$ cat src/rtl/pipe_skid_reg_pkg.sv
// Shared definitions for the pipeline stage register.
//   - stage occupancy state encoding
//   - default bubble (NOP) payload
//   - stage bundle widths derived from the core width macros
`ifndef XLEN
`define XLEN 32
`endif
`ifndef PC_WIDTH
`define PC_WIDTH 32
`endif
`ifndef INSTR_WIDTH
`define INSTR_WIDTH 32
`endif

package pipe_skid_reg_pkg;

  typedef enum logic [1:0] {
    ST_EMPTY = 2'd0,
    ST_FULL  = 2'd1,
    ST_SKID  = 2'd2
  } skid_state_e;

  localparam int XLEN        = `XLEN;
  localparam int PC_WIDTH    = `PC_WIDTH;
  localparam int INSTR_WIDTH = `INSTR_WIDTH;

  // Per-stage bundle widths: PC + nPC + instr (+ valE) plus a small
  // control/training field.
  localparam int CTRL_WIDTH  = 8;
  localparam int DE_BUNDLE_W = 2 * PC_WIDTH + INSTR_WIDTH + CTRL_WIDTH;
  localparam int EX_BUNDLE_W = 2 * PC_WIDTH + INSTR_WIDTH + XLEN + CTRL_WIDTH;

  localparam int DEF_WIDTH = 64;

  // Bubble payload: all-zero decodes as a NOP throughout the pipe.
  localparam logic [DEF_WIDTH-1:0] NOP_PAYLOAD = '0;

endpackage

$ cat src/rtl/pipe_skid_reg.sv
// Pipeline stage register with optional two-entry skid buffer.
//
// Ports:
//   clk_i        rising-edge clock
//   rst          asynchronous active-high reset
//   flush_i      synchronous kill; empties the stage, wins over transfers
//   in_valid_i / in_ready_o / in_data_i     upstream handshake
//   out_valid_o / out_ready_i / out_data_o  downstream handshake
//   count_o      occupancy 0..2
//
// state    | meaning
// ---------+-----------------------------------------------
// ST_EMPTY | no payload held, out_data_o = NOP_VALUE
// ST_FULL  | main entry valid and presented
// ST_SKID  | main presented, skid holds next payload (SKID=1)
module pipe_skid_reg
  import pipe_skid_reg_pkg::*;
#(
  parameter int               WIDTH     = DEF_WIDTH,
  parameter logic [WIDTH-1:0] NOP_VALUE = WIDTH'(NOP_PAYLOAD),
  parameter bit               SKID      = 1'b1
) (
  input  logic             clk_i,
  input  logic             rst,
  input  logic             flush_i,
  input  logic             in_valid_i,
  output logic             in_ready_o,
  input  logic [WIDTH-1:0] in_data_i,
  output logic             out_valid_o,
  input  logic             out_ready_i,
  output logic [WIDTH-1:0] out_data_o,
  output logic [1:0]       count_o
);

  skid_state_e      state_q, state_d;
  logic [WIDTH-1:0] main_q, main_d;
  logic [WIDTH-1:0] skid_q, skid_d;
  logic             out_valid_q, out_valid_d;
  logic [1:0]       count_q, count_d;
  logic             in_ready_q, in_ready_d;
  logic             in_fire, out_fire;

  // With the skid buffer, ready is a flop so out_ready_i never reaches
  // in_ready_o combinationally. Without it, ready passes through.
  assign in_ready_o = SKID ? in_ready_q : (!out_valid_q || out_ready_i);

  assign in_fire  = in_valid_i && in_ready_o;
  assign out_fire = out_valid_q && out_ready_i;

  always_comb begin
    state_d = state_q;
    main_d  = main_q;
    skid_d  = skid_q;
    if (flush_i) begin
      state_d = ST_EMPTY;
      main_d  = NOP_VALUE;
      skid_d  = NOP_VALUE;
    end else begin
      case (state_q)
        ST_EMPTY: begin
          if (in_fire) begin
            state_d = ST_FULL;
            main_d  = in_data_i;
          end
        end
        ST_FULL: begin
          if (in_fire && out_fire) begin
            main_d = in_data_i;
          end else if (in_fire) begin
            // Only reachable with SKID=1; SKID=0 ready forbids it.
            state_d = ST_SKID;
            skid_d  = in_data_i;
          end else if (out_fire) begin
            state_d = ST_EMPTY;
            main_d  = NOP_VALUE;
          end
        end
        ST_SKID: begin
          if (out_fire) begin
            state_d = ST_FULL;
            main_d  = skid_q;
            skid_d  = NOP_VALUE;
          end
        end
        default: begin
          state_d = ST_EMPTY;
          main_d  = NOP_VALUE;
          skid_d  = NOP_VALUE;
        end
      endcase
    end
    out_valid_d = (state_d != ST_EMPTY);
    count_d     = {state_d == ST_SKID, state_d == ST_FULL};
    in_ready_d  = (state_d != ST_SKID);
  end

  always_ff @(posedge clk_i or posedge rst) begin
    if (rst) begin
      state_q     <= ST_EMPTY;
      main_q      <= NOP_VALUE;
      skid_q      <= NOP_VALUE;
      out_valid_q <= 1'b0;
      count_q     <= 2'd0;
      in_ready_q  <= 1'b1;
    end else begin
      state_q     <= state_d;
      main_q      <= main_d;
      skid_q      <= skid_d;
      out_valid_q <= out_valid_d;
      count_q     <= count_d;
      in_ready_q  <= in_ready_d;
    end
  end

  assign out_valid_o = out_valid_q;
  assign out_data_o  = main_q;
  assign count_o     = count_q;

endmodule

$ cat config.mk
export PLATFORM = ihp-sg13g2
export DESIGN_NAME = pipe_skid_reg
export DESIGN_NICKNAME = d
export VERILOG_FILES = /design/src/rtl/pipe_skid_reg_pkg.sv /design/src/rtl/pipe_skid_reg.sv
export SDC_FILE = /design/constraint.sdc
export NUM_CORES = 1
export LEC_CHECK = 0
export ABC_AREA = 1
export ABC_CLOCK_PERIOD_IN_PS = 8850
export BUFFER_PORTS_ARGS = -buffer_cell sg13g2_buf_2
export CORE_MARGIN = 35
export CORE_UTILIZATION = 25
export DETAILED_ROUTE_END_ITERATION = 8
export SYNTH_ARGS = -nofsm -noshare
export SYNTH_HDL_FRONTEND = slang
export SYNTH_SLANG_ARGS = --single-unit
$ cat constraint.sdc
create_clock -name clk_i -period 8.85 [get_ports clk_i]
set_input_delay 1.77 -clock clk_i [delete_from_list [all_inputs] [get_ports clk_i]]
set_output_delay 1.77 -clock clk_i [all_outputs]
set_load 0.01 [all_outputs]
==> results of run 1 <==
critical path: cells and delay by family:
kind | cells | cell delay, ns
AND/OR/NAND/NOR | 6 | 0.81
buffers and inverters | 6 | 0.73
sequential cells by signal, indices dropped and copies added, names as in the netlist:
name and flops:
out_data_o 64, skid_q 64, count_o 1, in_ready_o 1, out_valid_o 1, state_q 1
final timing paths:
kind / start / end / slack (ns)
max: flush_i / skid_q[43]$_DFFE_PP0P_ / 5.78
min: out_data_o[59]$_DFFE_PP0P_ / out_data_o[59]$_DFFE_PP0P_ / 0.28
max reg2reg: state_q[0]$_DFF_PP0_ / skid_q[43]$_DFFE_PP0P_ / 7.01
min reg2reg: out_data_o[59]$_DFFE_PP0P_ / out_data_o[59]$_DFFE_PP0P_ / 0.28
max in group asynchronous: rst / skid_q[55]$_DFFE_PP0P_ / 5.94
min in group asynchronous: rst / out_data_o[61]$_DFFE_PP0P_ / 1.83
metal layers:
metal / GRT usage / wire length [um]
Metal5: 0 / 21
Metal4: 0.0007730 / 895
Metal3: 0.08307 / 16000
Metal2: 0.1162 / 17890
final cells by class:
class	count	area (um2)
clock inverter	4	21.77
fill	3569	36380
timing repair buffer	269	2199
sequential	132	6467
clock buffer	49	1504
inverter	46	252.2
multi-input combinational	700	5866
cell usage in the layout, fill, tap and decap left out, types with 2 or more instances in the layout:
cell type / count
nor2_1: 79
nand2_2: 2
dfrbpq_1: 132
nor2_2: 3
nand2b_1: 10
buf_1: 133
buf_2: 136
nor2b_1: 38
nand3_1: 167
and3_1: 26
a22oi_1: 26
nor3_1: 47
nand2_1: 271
a21oi_1: 30
buf_16: 16
buf_8: 33
inv_1: 49
cell families (layout without fill, tap and decap cells):
group / after synthesis / count (layout)
buffers and inverters: 131 / 368
and+or+nand+nor: 644 / 644
DFF: 132 / 132
AOI/OAI and AO/OA: 56 / 56
synthesized netlist by cell type (all sizes together):
master    n  area, um2
nand2   273       1989
nand3   167       1515
dfrbpq  132       6467
buf      85      918.1
nor2     82      606.0
nor3     47      426.4
inv      46      252.2
nor2b    38      344.7
a21oi    30      272.2
a22oi    26      282.1
and3     26      330.2
nand2b   10      90.72
and2      1      9.072
power by group:
part           total [uW]  internal [uW]  switching, uW
sequential            942            914           27.7
clock                 767            536            228
combinational         273            104            169
metrics by stage:
stage	hold WS, ns	setup WS, ns	util	area, um2
floorplan	0.2649	4.616	-	13500
global placement	0.2771	5.500	0.2806	14780
detailed placement	0.2782	5.443	0.2806	14780
CTS	0.2864	5.816	0.3095	16310
global route	0.2927	5.640	0.3095	16310
finish	0.2847	5.776	0.3095	16310
==> reports/qor.yml, run 1 <==
run_status:
  outcome: "finished with violations"
  violations: "fanout limit"
routing:
  via_per_inst: 5.840
  wl_per_cell_um: 29.00
  antenna_left: 0
  drtPass1Iterations: 4
  drc: 0
  drt_iter0_drc: 312
  routed-via-count: 7008
  routed_wl_um: 34800
grt:
  grt_pass1_wl_um: 52130
  grt_overflow: 0
  grtUsageTotal: 0.04923
  grt_max_degree: 17
  antenna_found_initial: 0
  grt_pass1_vias: 7280
finish:
  antennaDiodeCount: 0
  finalNonFillerCells: 1200
  finalNetCount: 1267
  layout-drive-gt1-share: 0.1592
  syn_to_final_growth_pct: 20.79
clock_tree:
  cts-root-buf: "buf_8"
  cts_tree: "done"
  cts_hold_buf: 0
  cts_setup_buffers: 0
  clockBufferDepth: 3
  htreeDepth: 5
  clk_latency_ns: 0.36
  clk_pin_slew_ns: 0.02
  clkSinkCount: 132
  cts_made_buffers: 49
  cts_resized: 0
floorplanning:
  n_tap_cell: 0
  die_area_mm2: 0.09145
  die_y_um: 302.4
  pin_count: 137
  core.rowCount: 60
  initial_core_util: 0.2563
  fp.dieW_um: 302.4
  core_mm2: 0.05269
worst_setup_path:
  worstPathRequired_ns: 9.09
  crit_chain: "buf_2, inv_1, nand2_1, nor2_1, nor2_1, nand2_1, buf_1, buf_1, buf_1, buf_1, nand2_1, nand2_1"
  cp-end-kind: "flip-flop"
  cp-start-kind: "input pin"
  r2r_cells: 11
  cp_max_fo: 8
  crit_arrival_ns: 3.31
  cp_slowest_stage_delay_ns: 0.27
  crit_type: "in2reg"
  slowest_stage: "nand2_1"
timing:
  hold_viol: 0
  grt_setup_unrepaired: "no"
  skew_ns: 0.006721
  tns_ns: 0
  fmax_ghz: 0.3253
  setup_viol: 0
  min_period_over_period: 0.3473
  min_period_ns: 3.074
  drv_slew: 0
  worst_slew_pin_slew_ns: 0.3802
  max-slew-margin-rel: 0.8484
  drv_fanout: 1
pwr:
  power.density_mw_per_mm2: 121.5
  finalPower_uw: 1982
  vdd_drop_max_mv: 1.775
  p_leak_uw: 2.351
synth:
  yosysUniqueCellTypes: 19
  synth-simple-area-share: 0.3933
  synth-seq-cells: 132
  syn-num-nets: 1032
  yosys_warnings: 1
  yosysSeqAreaShare: 0.4789
  synth_comb_area_leader: "simple AND/OR/NAND/NOR gates"
  syn_area_mm2: 0.01350
  synth_compound_area_frac: 0.04105
  synth-xor-area-share: 0
  synthCells: 963
  syn_area_per_cell_um2: 14.02
  synth_mux_area_frac: 0
hold_path:
  hp-class: "reg2reg"
  whs_path_depth: 2
placed_design:
  port_buffers: 136
  gp_congestion: 0.5240
  place_inst: 1147
  dp_hpwl_um: 27790
run:
  max_cap_viol_count: 0
No activity file was read; power rests on OpenSTA's default activity.
==> inputs of run 2 (changes only) <==
- ABC_CLOCK_PERIOD_IN_PS: 8850 -> 2500
- clock period: 8.85 -> 2.5 ns (I/O delays scaled with it)
==> run 2 against run 1 <==
The flow still finishes with violations (fanout limit). Sequential power grew to 3.5 times the previous value. Sequential share of layout area shrank 0.12 points. Cell area is 0.30% higher. Hold slack is essentially flat. Combinational power increased to 3.5 times the previous value. Critical path type is now reg2reg. Highest routed layer is now Metal4.
==> reports/qor.yml, run 2 (synthesized netlist as in run 1, its figures left out) <==
run_status:
  outcome: "finished with violations"
  violations: "fanout limit"
routing:
  wl_metal2_um: 17840  # -0.27%
  routed-via-count: 7031  # +0.33%
  topRoutingLayerUsed: "Metal4"
  metal3_length_um: 16020  # +0.14%
  wl_per_cell_um: 29.02  # about the same
  drt_iter0_drc: 361  # +16%
  routed_wl_um: 34970  # +0.49%
  drc: 0  # unchanged
  antenna_left: 0  # unchanged
  dr_wl_metal4_um: 1113  # +24%
  drtPass1Iterations: 4  # unchanged
  via_per_inst: 5.835  # about the same
timing:
  hold_viol: 0  # unchanged
  skew_ns: 0.007590  # +0.0008683 ns
  min_period_over_period: 0.6819
  grt_setup_unrepaired: "no"
  min_period_ns: 1.705
  drv_slew: 0  # unchanged
  setup_viol: 0  # unchanged
  fmax_ghz: 0.5866
  max-slew-margin-rel: 0.7961  # -0.05230
  worst_slew_pin_slew_ns: 0.5113  # +0.1311 ns
  drv_fanout: 1  # unchanged
  tns_ns: 0  # unchanged
worst_setup_path:
  crit_arrival_ns: 1.95  # -1.36 ns
  crit_type: "reg2reg"
  crit_family: "buffers and inverters"
  slowest_stage: "dfrbpq_1"
  timing.rr.end: "skid_q[59]$_DFFE_PP0P_"
  worstPathRequired_ns: 2.75  # -6.34 ns
  r2r_cells: 9  # -2
  crit_chain: "buf_1, nand2_1, nor2_1, nor2_1, buf_1, buf_1, buf_1, nand3_1, nand2_1"
  cp_max_fo: 8  # unchanged
  r2r-start: "count_o[1]$_DFF_PP0_"
  cp-start-kind: "flip-flop"
  timing.reg2reg.setup_slack_ns: 0.80  # -6.21 ns
  critPathBufInv: 4  # -2
  crit_top_cell: "buf_1"
  cp_slowest_stage_delay_ns: 0.27  # about the same
  cp-end-kind: "flip-flop"
hold_path:
  hold_end: "skid_q[38]$_DFFE_PP0P_"
  min_from: "skid_q[38]$_DFFE_PP0P_"
  hp-class: "reg2reg"
  whs_path_depth: 2  # unchanged
grt:
  grtUsageTotal: 0.04935  # +0.0001116
  grt_overflow: 0  # unchanged
  grt_pass1_vias: 7362  # +1.1%
  grt_pass1_wl_um: 52270  # +0.28%
  antenna_found_initial: 0  # unchanged
  grt_max_degree: 17  # unchanged
floorplanning:
  core.rowCount: 60  # unchanged
  core_mm2: 0.05269  # unchanged
  die_y_um: 302.4  # unchanged
  pin_count: 137  # unchanged
  fp.dieW_um: 302.4  # unchanged
  n_tap_cell: 0  # unchanged
  initial_core_util: 0.2563  # unchanged
  die_area_mm2: 0.09145  # unchanged
clock_tree:
  cts_resized: 0  # unchanged
  cts_hold_buf: 0  # unchanged
  clockBufferDepth: 3  # unchanged
  cts-root-buf: "buf_8"
  cts_setup_buffers: 0  # unchanged
  clk_latency_ns: 0.37  # about the same
  cts_made_buffers: 49  # unchanged
  clkSinkCount: 132  # unchanged
  cts_tree: "done"
  clk_pin_slew_ns: 0.03  # about the same
  htreeDepth: 5  # unchanged
finish:
  antennaDiodeCount: 0  # unchanged
  final_common_cell: "nand2_1"
  finalNetCount: 1272  # +0.39%
  syn_to_final_growth_pct: 21.15
  finalNonFillerCells: 1205  # +0.42%
  layout-drive-gt1-share: 0.1643  # +0.005149
  postLayoutCellArea_mm2: 0.01636  # +0.30%
  fillers: 3577  # +0.22%
  final_cell_mix: "271 x nand2_1, 167 x nand3_1, 142 x buf_2"
run:
  max_cap_viol_count: 0  # unchanged
pwr:
  finalPower_uw: 7024  # +250%
  p_leak_uw: 2.347  # -0.17%
  power_frac_seq: 0.475  # about the same
  clockPowerShare: 0.388  # about the same
  netSwitchingFraction: 0.2157  # +0.001158
  switchingPower_uw: 1515  # +260%
  vdd_drop_max_mv: 5.465  # +210%
  combPwrFrac: 0.137  # about the same
  power.density_mw_per_mm2: 429.4  # +250%
  internal_power_uw: 5507  # +250%
placed_design:
  gp_congestion: 0.5215  # -0.48%
  place_inst: 1152  # +0.44%
  dp_hpwl_um: 27860  # +0.27%
  placed_area_mm2: 0.01483  # +0.33%
  port_buffers: 136  # unchanged
run 2: cell count changes in the layout (fill, tap and decap cells not counted):
cell,delta
buf_1,-1
inv_1,-1
buf_2,+6
inv_2,+1
run 2: cell type report:
class	count	area (um2)	share of cell area
sequential	132	6467	0.3953
clock inverter	4	21.77	0.001331
timing repair buffer	274	2246	0.1373
inverter	46	254.0	0.01553
clock buffer	49	1504	0.09195
multi-input combinational	700	5866	0.3586
run 2: metal layers:
layer / up-vias / GRT usage
Metal1: 3722 / -
Metal2: 3172 / 0.1168
Metal3: 137 / 0.08292
Metal4: 0 / 0.0008639
Metal5: - / 0
run 2: worst max path at each step:
stage | to | from | slack (ns) | cells after the start
6_report | skid_q[59]$_DFFE_PP0P_ | count_o[1]$_DFF_PP0_ | 0.80 | 9
5_1_grt | skid_q[59]$_DFFE_PP0P_ | count_o[1]$_DFF_PP0_ | 0.63 | 9
4_1_cts | skid_q[59]$_DFFE_PP0P_ | count_o[1]$_DFF_PP0_ | 0.81 | 9
3_5_place_dp | skid_q[60]$_DFFE_PP0P_ | flush_i | 0.52 | 10
3_3_place_gp | out_data_o[62]$_DFFE_PP0P_ | out_ready_i | 0.59 | 12
2_1_floorplan | count_o[1]$_DFF_PP0_ | rst | 0.64 | 1
run 2: per-stage QoR:
step	hold WS, ns	util	setup WS [ns]
2_1_floorplan	0.2649	-	0.6381
3_3_place_gp	0.2763	0.2815	0.5935
3_5_place_dp	0.2786	0.2815	0.5242
4_1_cts	0.2866	0.3105	0.8083
5_1_grt	0.2935	0.3105	0.6314
6_report	0.2844	0.3105	0.7953
run 2: worst register-to-register path, stage delays in order, from the launching register on:
cell and delay, ns:
dfrbpq_1 0.27, buf_1 0.19, nand2_1 0.07, nor2_1 0.04, nor2_1 0.22, buf_1 0.20
buf_1 0.20, buf_1 0.21, nand3_1 0.13, nand2_1 0.06
run 2: power groups by stage:
stage / logic [uW] / registers [uW] / clock network, uW
after floorplan: 566 / 3380 / 0
after global placement: 976 / 3360 / 0
after detailed placement: 982 / 3360 / 0
after CTS: 987 / 3340 / 2770
after global routing: 1090 / 3360 / 2880
final: 963 / 3340 / 2720
==> inputs of run 3 (changes only) <==
- ABC_CLOCK_PERIOD_IN_PS: 2500 -> 1500
- clock period: 2.5 -> 1.5 ns (I/O delays scaled with it)
==> run 3 against run 2 <==
Clock skew up 0.0095 ns. Utilization up 1.3 points. Worst setup slack worse by 0.64 ns. The flow still finishes with violations (fanout limit). Global-route usage up 0.085 points. Combinational power up 82%. Critical endpoint is now skid_q[12]$_DFFE_PP0P_. Largest cell class unchanged.
==> reports/qor.yml, run 3 (synthesized netlist as in run 1, its figures left out) <==
finish:
  antennaDiodeCount: 0  # unchanged
  regArea_mm2: 0.006467  # unchanged
  final_cell_mix: "271 x nand2_1, 167 x nand3_1, 160 x buf_2"
  multi_input_area_mm2: 0.005866  # unchanged
  fillers: 3595  # +0.50%
  syn_to_final_growth_pct: 26.35
  final_common_cell: "nand2_1"
  layout-drive-gt1-share: 0.1926  # +0.02830
  finalNetCount: 1313  # +3.2%
floorplanning:
  core.rowCount: 60  # unchanged
  fp.dieW_um: 302.4  # unchanged
  die_y_um: 302.4  # unchanged
  core_mm2: 0.05269  # unchanged
  n_tap_cell: 0  # unchanged
  die_area_mm2: 0.09145  # unchanged
  initial_core_util: 0.2563  # unchanged
  pin_count: 137  # unchanged
clock_tree:
  cts_setup_buffers: 0  # unchanged
  cts_made_buffers: 49  # unchanged
  cts_resized: 0  # unchanged
  clk_pin_slew_ns: 0.03  # about the same
  cts_tree: "done"
  clk_latency_ns: 0.38  # about the same
  clkSinkCount: 132  # unchanged
  cts-root-buf: "buf_8"
  htreeDepth: 5  # unchanged
  clockBufferDepth: 3  # unchanged
  cts_hold_buf: 0  # unchanged
worst_setup_path:
  crit_type: "reg2reg"
  cp-start-kind: "flip-flop"
  cp-end-kind: "flip-flop"
  cp_max_fo: 7  # -1
  worstPathRequired_ns: 1.76  # -0.99 ns
  crit_arrival_ns: 1.60  # -0.35 ns
grt:
  antenna_found_initial: 0  # unchanged
  grt_max_degree: 17  # unchanged
  grt_overflow: 0  # unchanged
  grt_pass1_wl_um: 53330  # +2.0%
  grt_pass1_vias: 7610  # +3.4%
  grtUsageTotal: 0.05020  # +0.0008522
timing:
  layout_setup_ws_ns: 0.1541  # -0.6412 ns
  drv_slew: 0  # unchanged
  drv_fanout: 1  # unchanged
  fmax_ghz: 0.7430  # +27%
  setup_viol: 0  # unchanged
  tns_ns: 0  # unchanged
  min_period_ns: 1.346  # -0.3588 ns
  worst_slew_pin_slew_ns: 0.2376  # -0.2737 ns
  min_period_over_period: 0.8972  # +0.2154
  hold_viol: 0  # unchanged
  grt_setup_unrepaired: "no"
  skew_ns: 0.01708  # +0.009495 ns
  max-slew-margin-rel: 0.9052  # +0.1091
placed_design:
  gp_congestion: 0.5235  # +0.38%
  dp_slack_ns: 0.01979  # -0.5044 ns
  dp_hpwl_um: 27830  # -0.14%
  port_buffers: 136  # unchanged
pwr:
  p_leak_uw: 2.306  # -1.7%
  vdd_drop_max_mv: 9.358  # +71%
  power.density_mw_per_mm2: 695.9  # +62%
run_status:
  outcome: "finished with violations"
  violations: "fanout limit"
routing:
  wl_per_cell_um: 28.19  # -2.9%
  drtPass1Iterations: 4  # unchanged
  via_per_inst: 5.655  # -3.1%
  antenna_left: 0  # unchanged
  drt_iter0_drc: 318  # -12%
  routed-via-count: 7046  # +0.21%
  drc: 0  # unchanged
  routed_wl_um: 35120  # +0.42%
run:
  max_cap_viol_count: 0  # unchanged
hold_path:
  hp-class: "in2reg"
-- run 3: cell count changes in the layout (fill, tap and decap cells not counted), sizes merged --
cell / before / now
buf: 323 / 364
-- run 3: metrics by stage --
| step | cells | cell area, um2 | util | total power, uW | hold WS (ns) |
|---|---|---|---|---|---|
| after floorplan | 963 | 13510 | - | 6565 | 0.2649 |
| after global placement | 1193 | 15530 | 0.2948 | 7361 | 0.2764 |
| after detailed placement | 1193 | 15530 | 0.2948 | 7388 | 0.2785 |
| after CTS | 1246 | 17060 | 0.3238 | 11970 | 0.1649 |
| after global routing | 1246 | 17060 | 0.3238 | 12390 | 0.1464 |
| final | 1246 | 17060 | 0.3238 | 11870 | 0.1901 |
-- run 3: layer usage --
layer	track usage	wire, um	up-vias
Metal5	0	0	-
Metal4	0.0006366	746	0
Metal3	0.08500	16170	94
Metal2	0.1183	18200	3137
Metal1	-	-	3815
-- run 3: layout make-up --
type | instances | share of cell area
Inverter | 46 | 0.01510
Timing Repair Buffer | 315 | 0.1726
Multi-Input combinational cell | 700 | 0.3438
Clock inverter | 4 | 0.001276
Clock buffer | 49 | 0.08816
Sequential cell | 132 | 0.3790
-- run 3: power breakdown --
part | switching [uW] | total [uW] | internal [uW]
logic | 1010 | 1750 | 744
registers | 164 | 5560 | 5400
clock network | 1390 | 4560 | 3170
total | 2560 | 11900 | 9310
-- run 3: path summary, 6_finish.rpt --
path | from | endpoint | slack (ns) | depth (start not counted)
max in group asynchronous | rst | out_data_o[22]$_DFFE_PP0P_ | 0.84 | 4
hold / removal | in_data_i[8] | skid_q[8]$_DFFE_PP0P_ | 0.19 | 5
setup reg to reg | out_valid_o$_DFF_PP0_ | skid_q[12]$_DFFE_PP0P_ | 0.15 | 10
min in group asynchronous | rst | skid_q[1]$_DFFE_PP0P_ | 0.28 | 3
hold reg to reg | out_data_o[55]$_DFFE_PP0P_ | out_data_o[55]$_DFFE_PP0P_ | 0.28 | 2
setup / recovery | out_valid_o$_DFF_PP0_ | skid_q[12]$_DFFE_PP0P_ | 0.15 | 10
-- run 3: critical path: stages, from the launching register on --
cell and delay, ns:
dfrbpq_1 0.19, nand2_1 0.14, inv_1 0.10, nand2_1 0.06, nand2_1 0.05, nand2b_1 0.11, nand2_1 0.13, buf_2 0.15
buf_1 0.16, nand2_1 0.09, nand2_1 0.04
